$ cat src/rtl/ho_pkg.sv
// ho_pkg: identities, state encoding and shared widths for the server/BS/MME handover blocks.
package ho_pkg;
  typedef logic [1:0] bs_id_t;
  localparam bs_id_t BS_NONE = 2'd3;
  localparam int DEF_DW = 4;
  typedef enum logic [1:0] {DETACHED = 2'd0, ATTACHED = 2'd1, HO_DRAIN = 2'd2} bs_state_e;
endpackage

$ cat src/rtl/ho_fifo.sv
// ho_fifo: synchronous show-ahead FIFO; head is valid whenever empty is low.
module ho_fifo #(
  parameter int DW = 4,
  parameter int DEPTH = 8
) (
  input  logic          clk,
  input  logic          rst_n,
  input  logic          flush,
  input  logic          push,
  input  logic          pop,
  input  logic [DW-1:0] din,
  output logic [DW-1:0] head,
  output logic          full,
  output logic          empty
);
  localparam int AW = $clog2(DEPTH);
  logic [AW:0] wp_q, rp_q;
  logic [DW-1:0] mem_q [DEPTH];
  logic do_push, do_pop;
  assign empty = wp_q == rp_q;
  assign full = (wp_q[AW] != rp_q[AW]) && (wp_q[AW-1:0] == rp_q[AW-1:0]);
  // a full FIFO still accepts a push when the same cycle frees a slot
  assign do_pop = pop && !empty;
  assign do_push = push && (!full || do_pop);
  assign head = mem_q[rp_q[AW-1:0]];
  always_ff @(posedge clk or negedge rst_n)
    if (!rst_n) begin
      wp_q <= '0;
      rp_q <= '0;
    end else if (flush) begin
      wp_q <= '0;
      rp_q <= '0;
    end else begin
      wp_q <= do_push ? wp_q + 1'b1 : wp_q;
      rp_q <= do_pop ? rp_q + 1'b1 : rp_q;
    end
  always_ff @(posedge clk)
    if (do_push && !flush) mem_q[wp_q[AW-1:0]] <= din;
endmodule

$ cat src/rtl/base_station_dl.sv
// base_station_dl: BS downlink buffer with MME-driven handover drain to a target BS.
// Optional drain watchdog enabled by defining BS_HO_TIMEOUT_EN.
module base_station_dl
  import ho_pkg::*;
#(
  parameter bs_id_t BS_ID = 2'd0,
  parameter int DW = DEF_DW,
  parameter int DEPTH = 8,
  parameter int HO_TIMEOUT = 32
) (
  input  logic          clk,
  input  logic          reset,
  input  logic          ue_attach,
  input  logic          ho_req,
  input  logic [1:0]    ho_target,
  output logic [1:0]    bs_sv_target,
  output logic          bs_sv_target_vld,
  input  logic [DW-1:0] sv_bs_data,
  input  logic          sv_bs_vld,
  output logic [DW-1:0] ue_data,
  output logic          ue_vld,
  input  logic          ue_rdy,
  output logic [DW-1:0] fwd_data,
  output logic          fwd_vld,
  input  logic          fwd_rdy,
  output logic          ho_fail,
  output logic [7:0]    drop_cnt,
  output logic [1:0]    bs_state
);
  if (DEPTH < 2 || (DEPTH & (DEPTH - 1)) != 0 || HO_TIMEOUT < 1) $error("bad parameters");
  bs_state_e state_q, state_d;
  bs_id_t tgt_q, tgt_d;
  logic [7:0] drop_q;
  logic [DW-1:0] head;
  logic full, empty, push, pop, flush, timeout, drop;
  ho_fifo #(.DW(DW), .DEPTH(DEPTH)) u_fifo (
    .clk(clk), .rst_n(reset), .flush(flush), .push(push), .pop(pop),
    .din(sv_bs_data), .head(head), .full(full), .empty(empty)
  );
  assign ue_vld = state_q == ATTACHED && !empty;
  assign fwd_vld = state_q == HO_DRAIN && !empty;
  assign ue_data = ue_vld ? head : '0;
  assign fwd_data = fwd_vld ? head : '0;
  assign pop = (ue_vld && ue_rdy) || (fwd_vld && fwd_rdy);
  assign push = sv_bs_vld && state_q != DETACHED;
  assign drop = push && full && !pop && !flush;
  assign bs_sv_target = state_q == DETACHED ? BS_NONE : state_q == ATTACHED ? BS_ID : tgt_q;
  assign bs_sv_target_vld = state_q != DETACHED;
  assign bs_state = state_q;
  assign drop_cnt = drop_q;
`ifdef BS_HO_TIMEOUT_EN
  localparam int TW = $clog2(HO_TIMEOUT + 1);
  logic [TW-1:0] to_q;
  logic ho_fail_q;
  assign timeout = state_q == HO_DRAIN && !pop && to_q == TW'(HO_TIMEOUT - 1);
  assign ho_fail = ho_fail_q;
  always_ff @(posedge clk or negedge reset)
    if (!reset) begin
      to_q <= '0;
      ho_fail_q <= 1'b0;
    end else begin
      to_q <= (state_q != HO_DRAIN || pop) ? '0 : to_q + 1'b1;
      ho_fail_q <= timeout;
    end
`else
  assign timeout = 1'b0;
  assign ho_fail = 1'b0;
`endif
  always_comb begin
    state_d = state_q;
    tgt_d = tgt_q;
    flush = 1'b0;
    case (state_q)
      DETACHED: state_d = ue_attach ? ATTACHED : DETACHED;
      // a valid handover command wins over a simultaneous detach
      ATTACHED:
        if (ho_req && ho_target != BS_ID && ho_target != BS_NONE) begin
          state_d = HO_DRAIN;
          tgt_d = ho_target;
        end else if (!ue_attach) begin
          state_d = DETACHED;
          flush = 1'b1;
        end
      HO_DRAIN:
        if (timeout) begin
          state_d = DETACHED;
          flush = 1'b1;
        end else if (empty && !sv_bs_vld) state_d = DETACHED;
      default: state_d = DETACHED;
    endcase
  end
  always_ff @(posedge clk or negedge reset)
    if (!reset) begin
      state_q <= DETACHED;
      tgt_q <= BS_NONE;
      drop_q <= '0;
    end else begin
      state_q <= state_d;
      tgt_q <= tgt_d;
      drop_q <= (drop && drop_q != 8'hFF) ? drop_q + 8'd1 : drop_q;
    end
endmodule

$ cat config.mk
export PLATFORM = ihp-sg13g2
export DESIGN_NAME = base_station_dl
export DESIGN_NICKNAME = d
export VERILOG_FILES = /design/src/rtl/ho_pkg.sv /design/src/rtl/ho_fifo.sv /design/src/rtl/base_station_dl.sv
export SDC_FILE = /design/constraint.sdc
export NUM_CORES = 1
export LEC_CHECK = 0
export BUFFER_PORTS_ARGS = -buffer_cell sg13g2_buf_2
export CELL_PAD_IN_SITES_DETAIL_PLACEMENT = 0
export CELL_PAD_IN_SITES_GLOBAL_PLACEMENT = 1
export CORE_MARGIN = 20
export CORE_UTILIZATION = 43
export DETAILED_ROUTE_END_ITERATION = 10
export PLACE_DENSITY_LB_ADDON = 0.1
export SLEW_MARGIN = 0
export SYNTH_ARGS = -nofsm -noshare
export SYNTH_HDL_FRONTEND = slang
export SYNTH_SLANG_ARGS = --single-unit
$ cat constraint.sdc
create_clock -name clk -period 1.2 [get_ports clk]
set_input_delay 0.3 -clock clk [delete_from_list [all_inputs] [get_ports clk]]
set_output_delay 0.3 -clock clk [all_outputs]
set_load 0.005 [all_outputs]
==> results.toml, run 1 <==
[place]
place_area_um2 = 5730
place_ws_ps = -143
hpwl_mm = 6.74
finalWeightedCongestion = 0.485
port_buffers = 35

[grt]
metal3_usage = 0.0999
grt_start_max_net_pins = 9
busiest_layer = "Metal2"
grt_overflow = 0
antenna_found_initial = 0
grtUsagemetal4 = 0
track_usage = 0.0596
grt_pass1_vias = 2101
grt_pass1_wl_mm = 14.0
use_metal2 = 0.144

[finish]
finalNetCount = 368
stdcell_area_um2 = 6180
final_cell_mix = "buf_2 (47), dfrbpq_1 (46), buf_1 (36)"
antenna_cells = 0
postLayoutCoreUtil = 0.571
seqCellArea_um2 = 2560
final_common_cell = "buf_2"
area_growth_pct = 27.4
multi_input_area_um2 = 2200
nFillCells = 587
layout-drive-gt1-share = 0.275

[route]
firstDrtPassIters = 4
vias_per_cell = 5.45
drt-total-wl_mm = 8.87
drt_iter0_drc = 97
drc_errors = 0
ant_nets = 0
vias = 1962
wl_per_cell_um = 24.6

[yosys]
syn_area_um2 = 4860
synth_top_area_share = 0.525
ys_seq_elements = 52
ys.flop_type = "dfrbpq_1"
seq_area_frac_synth = 0.525
synth_cell_types = 33
yosys_warnings = 1
syn_inst = 226
synthTopCellsByArea = "dfrbpq_1 (52%), mux2_1 (12%), mux4_1 (6.3%)"
yosysTopAreaCell = "dfrbpq_1"
avgSynthCellArea_um2 = 21.5

[critical_path]
cp.arrival_ps = 1110
slowest_stage = "dfrbpq_2"
cpMostUsedCell = "buf_2"
path_buf_inv = 3
start_kind = "flop"
critPathTopFamily = "simple AND/OR/NAND/NOR gates"
crit_path_end_kind = "output port"
critical_path_class = "reg2out"
crit_fanout = 5
crit_required_ps = 900
cp_cell_sequence = "xnor2_1, buf_1, nand4_1, buf_2, and2_2, and2_1, buf_2"
slowest_delay_ps = 210

[sta]
clock_skew_ps = 11.3
drv_fanout = 0
worst_pin_slew_ps = 232
fin_crit_sh = 1.17
fmax_mhz = 712
max_slew_margin = 0.908
period_needed_ps = 1410
finalSetupTns_ps = -4010
fin_ws_ps = -205
final-hold-violation-count = 0
slew_viol_final = 0
setup_violations = 51
rsz0062_at_grt = "yes"

[floorplan]
start_util = 0.448
pin_count = 37
core_um2 = 10800
dieArea_um2 = 21400
fp.dieH_um = 146
n_tap_cell = 0
dieWidth_um = 146
rows = 27

[power]
p_leak_uw = 0.325
clkPwrFrac = 0.114
p_seq_frac = 0.539
irDropWorstVdd_mv = 16.3
p_total_uw = 6230
comb_power_share = 0.347
swShare = 0.240
p_sw_uw = 1490
p_per_area_nw_per_um2 = 1010
power.internal_uw = 4730

[cts]
cts.sinks = 52
path_clk_slew_ps = 60
cts_tree = "done"
h-tree-depth = 3
cts.path.max_buffers = 2
cts_inserted_buffers = 9
hold_buffers = 0
cts-root-buf = "buf_4"
clk_latency_ps = 240

[flow_run]
cap_violations = 0

[run_status]
violations = "negative setup slack"
status = "complete, but fails checks"

[hold_path]
hold_class = "in2reg"
-- through the flow --
step / cells / hold slack, ps
2_1_floorplan: 257 / 273
5_1_grt: 360 / 260
4_1_cts: 357 / 268
6_report: 360 / 281
3_3_place_gp: 334 / 285
3_5_place_dp: 334 / 294
-- state kept, by name, indices dropped and copies added, names as in the netlist --
signal / count
drop_cnt: 8
tgt_q: 2
u_fifo.mem_q: 32
bs_state: 2
u_fifo.rp_q: 4
u_fifo.wp_q: 4
-- metal layers --
layer   wire (um)  vias to the layer above
Metal5          0                        -
Metal1          -                     1080
Metal3       4150                       15
Metal2       4620                      867
Metal4         92                        0
-- Yosys cell counts, types with 5 or more instances --
master and instances:
nor3_1 8, nand3_1 10, a21oi_1 7, mux4_1 8, o21ai_1 8, nand2_1 14, xnor2_1 11, and2_1 15
nor2_1 11, dfrbpq_1 52, nand4_1 5, mux2_1 33, xor2_1 7
-- worst min-delay path, cell delays in order --
cell and delay, ps:
buf_2 60, buf_1 80, o21ai_1 60
-- cell families after synthesis --
kind of cell | count (synthesis) | synth area share
flops | 52 | 0.525
xor+xnor | 18 | 0.0538
mux | 45 | 0.203
simple gates | 78 | 0.148
compound gates | 19 | 0.0389
buf+inv | 12 | 0.0295
other cells | 2 | 0.00299
-- area by class of cell --
class | count | area share
sequential | 52 | 0.414
clock inverter | 4 | 0.00352
multi-input combinational | 160 | 0.357
timing repair buffer | 95 | 0.159
tie | 33 | 0.0387
inverter | 4 | 0.00381
clock buffer | 12 | 0.0246
-- repair_timing --
| action | 4_1_cts | 5_1_grt |
|---|---|---|
| setup endpoints to repair | 43 | 56 |
| pin swaps | 16 | 10 |
| setup buffers | 8 | 6 |
| resized for setup | 31 | 10 |
-- final timing paths --
path / slack, ps / to / cells past startpoint / start
max in group asynchronous: 690 / u_fifo.rp_q[2] / 2 / reset
worst min register to register: 300 / drop_cnt[5] / 1 / drop_cnt[5]
worst max-delay path: -210 / fwd_data[3] / 7 / u_fifo.rp_q[2]
worst max register to register: -90 / drop_cnt[5] / 8 / u_fifo.rp_q[2]
min in group asynchronous: 300 / u_fifo.wp_q[1] / 1 / reset
worst min-delay path: 280 / tgt_q[1] / 3 / ho_target[1]
-- power by group through the flow --
stage / clock, uW / sequential, uW / combinational [uW]
6_report: 711 / 3360 / 2160
5_1_grt: 789 / 3400 / 2350
4_1_cts: 727 / 3360 / 2090
3_5_place_dp: 0 / 3380 / 1940
3_3_place_gp: 0 / 3380 / 1920
2_1_floorplan: 0 / 3330 / 1360
(Power assumes the default switching activity.)
==> inputs of run 2 (changes only) <==
Settings changed: CORE_UTILIZATION 43 to 48, CTS_CLUSTER_SIZE set to 4.
Clock period 1.2 ns to 1.4 ns, I/O delays scaled along.
==> results.toml, run 2 (synthesis gave the netlist of run 1 again) <==
[run_status]
status = "complete, but fails checks"
violations = "negative setup slack"

[floorplan]
dieArea_um2 = 19800
core_um2 = 9480
start_util = 0.512
pin_count = 37
fp.dieH_um = 141
rows = 25
dieWidth_um = 141
n_tap_cell = 0

[grt]
track_usage = 0.0601
grt_start_max_net_pins = 9
grt_overflow = 0
grt_pass1_vias = 1991
antenna_found_initial = 0
grt_pass1_wl_mm = 12.9

[critical_path]
crit_path_end_kind = "output port"
worstReg2RegStart = "u_fifo.rp_q[0]"
critical_path_class = "reg2out"
reg2reg_slack_ps = 40
reg2regPathDepth = 6
critPathTopFamily = "multiplexers"
r2r_end = "drop_cnt[6]"
crit_fanout = 6
start_kind = "flop"
cp_cell_sequence = "buf_8, mux4_1, mux2_2, and2_1, buf_2"
path_buf_inv = 2
cp.arrival_ps = 1080
crit_required_ps = 1050
slowest_stage = "mux4_1"
slowest_delay_ps = 230

[sta]
fin_ws_ps = -34.5
slew_viol_final = 0
setup_violations = 10
period_needed_ps = 1430
worst_pin_slew_ps = 229
max_slew_margin = 0.909
finalSetupTns_ps = -244
drv_fanout = 0
rsz0062_at_grt = "yes"
fin_crit_sh = 1.02
hold-worst-slack_ps = 282
fmax_mhz = 697
clock_skew_ps = 6.19
final-hold-violation-count = 0

[flow_run]
cap_violations = 0

[cts]
clk_latency_ps = 240
path_clk_slew_ps = 50
h-tree-depth = 3
cts.sinks = 52
cts_inserted_buffers = 9
cts_tree = "done"
cts.path.max_buffers = 2
cts-root-buf = "buf_4"

[route]
drt-total-wl_mm = 8.24
vias = 1820
vias_per_cell = 5.32
ant_nets = 0
wl_per_cell_um = 24.1
drt_iter0_drc = 87
drc_errors = 0
firstDrtPassIters = 4

[power]
irDropWorstVdd_mv = 7.54
p_per_area_nw_per_um2 = 872
p_leak_uw = 0.255

[hold_path]
hold_depth = 3
hp-start = "ue_attach"
hold-path-endpoint = "bs_state[0]"
hold_class = "in2reg"

[finish]
area_growth_pct = 21.9
final_common_cell = "dfrbpq_1"
stdcell_area_um2 = 5920
antenna_cells = 0
layout-drive-gt1-share = 0.237
largest_reg_flops = 32
postLayoutCoreUtil = 0.624
final_cell_mix = "dfrbpq_1 (45), buf_2 (40), mux2_1 (33)"
finalNetCount = 353

[place]
finalWeightedCongestion = 0.488
port_buffers = 35
hpwl_mm = 6.26
place_area_um2 = 5640
[run 2: worst max-delay path by stage]
stage	startpoint	to	slack, ps	depth (start not counted)
2_1_floorplan	ho_target[0]	drop_cnt[5]	80	5
3_3_place_gp	ho_target[1]	u_fifo.mem_q[3][3]	-30	8
3_5_place_dp	ho_target[1]	u_fifo.mem_q[0][2]	-40	8
4_1_cts	u_fifo.rp_q[2]	fwd_data[0]	-60	5
5_1_grt	u_fifo.rp_q[0]	fwd_data[0]	-120	6
6_report	u_fifo.rp_q[2]	fwd_data[0]	-30	5
[run 2: metrics by stage]
stage | total power (uW) | instances | setup slack (ps)
final | 5160 | 342 | -34.5
after global routing | 5430 | 342 | -120
after CTS | 5160 | 338 | -61.8
after detailed placement | 4470 | 321 | -40.4
after global placement | 4450 | 321 | -29.3
after floorplan | 4010 | 257 | 79.1
[run 2: worst register-to-register path, stage by stage (launching register included)]
cell and delay [ps]:
dfrbpq_2 210, xnor2_1 110, buf_1 100, nand3_1 200
or2_2 240, nor3_1 200, mux2_1 200
[run 2: cell type report]
class,count,area (um^2)
tie,33,240
fill,486,3560
timing repair buffer,80,784
inverter,4,21.8
multi-input combinational,160,2160
sequential,52,2560
clock buffer,9,131
clock inverter,4,21.8
[run 2: routing by layer]
metal / vias up / GRT usage / wire (um)
Metal4: 0 / 0 / 3
Metal3: 2 / 0.0960 / 3610
Metal2: 773 / 0.151 / 4630
Metal1: 1045 / - / -
Metal5: - / 0 / 0
[run 2: where the power goes]
part / switching [uW] / internal (uW) / total (uW)
Clock: 328 / 246 / 574
Sequential: 192 / 2690 / 2880
Combinational: 690 / 1020 / 1710
[run 2: what timing repair did]
item | in CTS | in global routing
setup buffers | 4 | 5
gates cloned | 0 | 0
hold buffers | 0 | 0
resized for setup | 15 | 2
pin swaps | 5 | 5
setup endpoints to repair | 10 | 10
==> inputs of run 3 (changes only) <==
Settings changed: CORE_UTILIZATION 48 to 52.
Clock period 1.4 ns to 1.8 ns, I/O delays scaled along.
==> results.toml, run 3 (synthesis gave the netlist of run 1 again) <==
[floorplan]
fp.dieH_um = 137
start_util = 0.557
rows = 24
dieArea_um2 = 18700
dieWidth_um = 137
core_um2 = 8710
n_tap_cell = 0
pin_count = 37

[cts]
hold_buffers = 0
h-tree-depth = 3
path_clk_slew_ps = 50
clk_latency_ps = 230
cts_tree = "done"
cts_setup_buffers = 0
cts_inserted_buffers = 9
cts.sinks = 52
cts.path.max_buffers = 2
cts-root-buf = "buf_4"
cts_resized = 0

[route]
ant_nets = 0
drt_iter0_drc = 60
drt-total-wl_mm = 7.97
vias_per_cell = 5.88
firstDrtPassIters = 4
drc_errors = 0
wl_per_cell_um = 25.5
vias = 1841

[finish]
area_growth_pct = 14.4
antenna_cells = 0
layout-drive-gt1-share = 0.173
finalNetCount = 324
stdcell_area_um2 = 5550
largest_reg_flops = 32
final_common_cell = "dfrbpq_1"
final_cell_mix = "dfrbpq_1 (52), buf_2 (36), mux2_1 (33)"

[hold_path]
hold_depth = 1
hold_class = "reg2reg"
hp-start = "drop_cnt[3]"
hold-path-endpoint = "drop_cnt[3]"

[critical_path]
cpMostUsedCell = "buf_2"
worstReg2RegStart = "bs_state[0]"
start_kind = "flop"
slowest_stage = "mux4_1"
slowest_delay_ps = 260
r2r_end = "u_fifo.mem_q[7][1]"
cp.arrival_ps = 1240
crit_fanout = 8
critical_path_class = "reg2out"
reg2reg_slack_ps = 300
critPathTopFamily = "multiplexers"
path_buf_inv = 2
cp_cell_sequence = "buf_2, mux4_1, mux2_2, and2_1, buf_2"
crit_path_end_kind = "output port"
crit_required_ps = 1350
reg2regPathDepth = 7

[place]
finalWeightedCongestion = 0.482
port_buffers = 35
place_area_um2 = 5400
hpwl_mm = 6.16

[power]
power.internal_uw = 2920
clkPwrFrac = 0.117
p_seq_frac = 0.587
swShare = 0.235
p_total_uw = 3820
comb_power_share = 0.296
p_leak_uw = 0.226
irDropWorstVdd_mv = 4.69
p_per_area_nw_per_um2 = 688
p_sw_uw = 898

[sta]
rsz0062_at_grt = "no"
fmax_mhz = 592
clock_skew_ps = 5.57
final-hold-violation-count = 0
finalSetupTns_ps = 0
slew_viol_final = 0
setup_violations = 0
worst_pin_slew_ps = 465
fin_crit_sh = 0.938
max_slew_margin = 0.814
drv_fanout = 0
period_needed_ps = 1690

[flow_run]
cap_violations = 0

[grt]
grt_pass1_wl_mm = 12.8
grt_pass1_vias = 1949
grt_overflow = 0
grt_start_max_net_pins = 9
antenna_found_initial = 0
track_usage = 0.0630

[run_status]
status = "finished, final reports clean"
## run 3: cell count changes in the layout (fill, tap and decap cells not counted), sizes merged
| cell | before | now |
|---|---|---|
| buf | 89 | 60 |
## run 3: layout make-up
| class | instances | area (um^2) |
|---|---|---|
| Multi-Input combinational cell | 160 | 2150 |
| Tie cell | 33 | 240 |
| Timing Repair Buffer | 51 | 443 |
| Sequential cell | 52 | 2550 |
| Clock buffer | 9 | 131 |
| Clock inverter | 4 | 21.8 |
| Inverter | 4 | 21.8 |
| Fill cell | 431 | 3160 |
## run 3: routing by layer
| metal | up-vias | wire length, um | share of wire | GRT usage |
|---|---|---|---|---|
| Metal5 | - | 0 | 0 | 0 |
| Metal4 | 0 | 30 | 0.0038 | 0 |
| Metal3 | 11 | 3860 | 0.48 | 0.108 |
| Metal2 | 846 | 4070 | 0.51 | 0.148 |
| Metal1 | 984 | - | - | - |
## run 3: worst max-delay path by stage
stage	start	endpoint	slack, ps	depth (start not counted)
2_1_floorplan	ho_target[0]	drop_cnt[5]	380	5
3_5_place_dp	ho_target[0]	drop_cnt[5]	100	7
3_3_place_gp	ho_target[0]	drop_cnt[5]	160	7
6_report	u_fifo.rp_q[0]	fwd_data[3]	110	5
5_1_grt	u_fifo.rp_q[2]	ue_data[0]	20	5
4_1_cts	u_fifo.rp_q[2]	fwd_data[1]	90	5
## run 3: through the flow
step	worst slack [ps]	util	hold slack, ps	std cells
CTS	89.3	0.638	298	313
global route	21.4	0.638	308	313
detailed placement	101	0.620	289	300
finish	111	0.638	292	313
floorplan	379	-	273	257
global placement	156	0.620	284	300
## run 3: power by group through the flow
stage	clock network [uW]	registers, uW	logic, uW
global placement	0	2270	1120
finish	446	2250	1130
global route	496	2280	1240
floorplan	0	2220	903
CTS	454	2250	1150
detailed placement	0	2270	1140
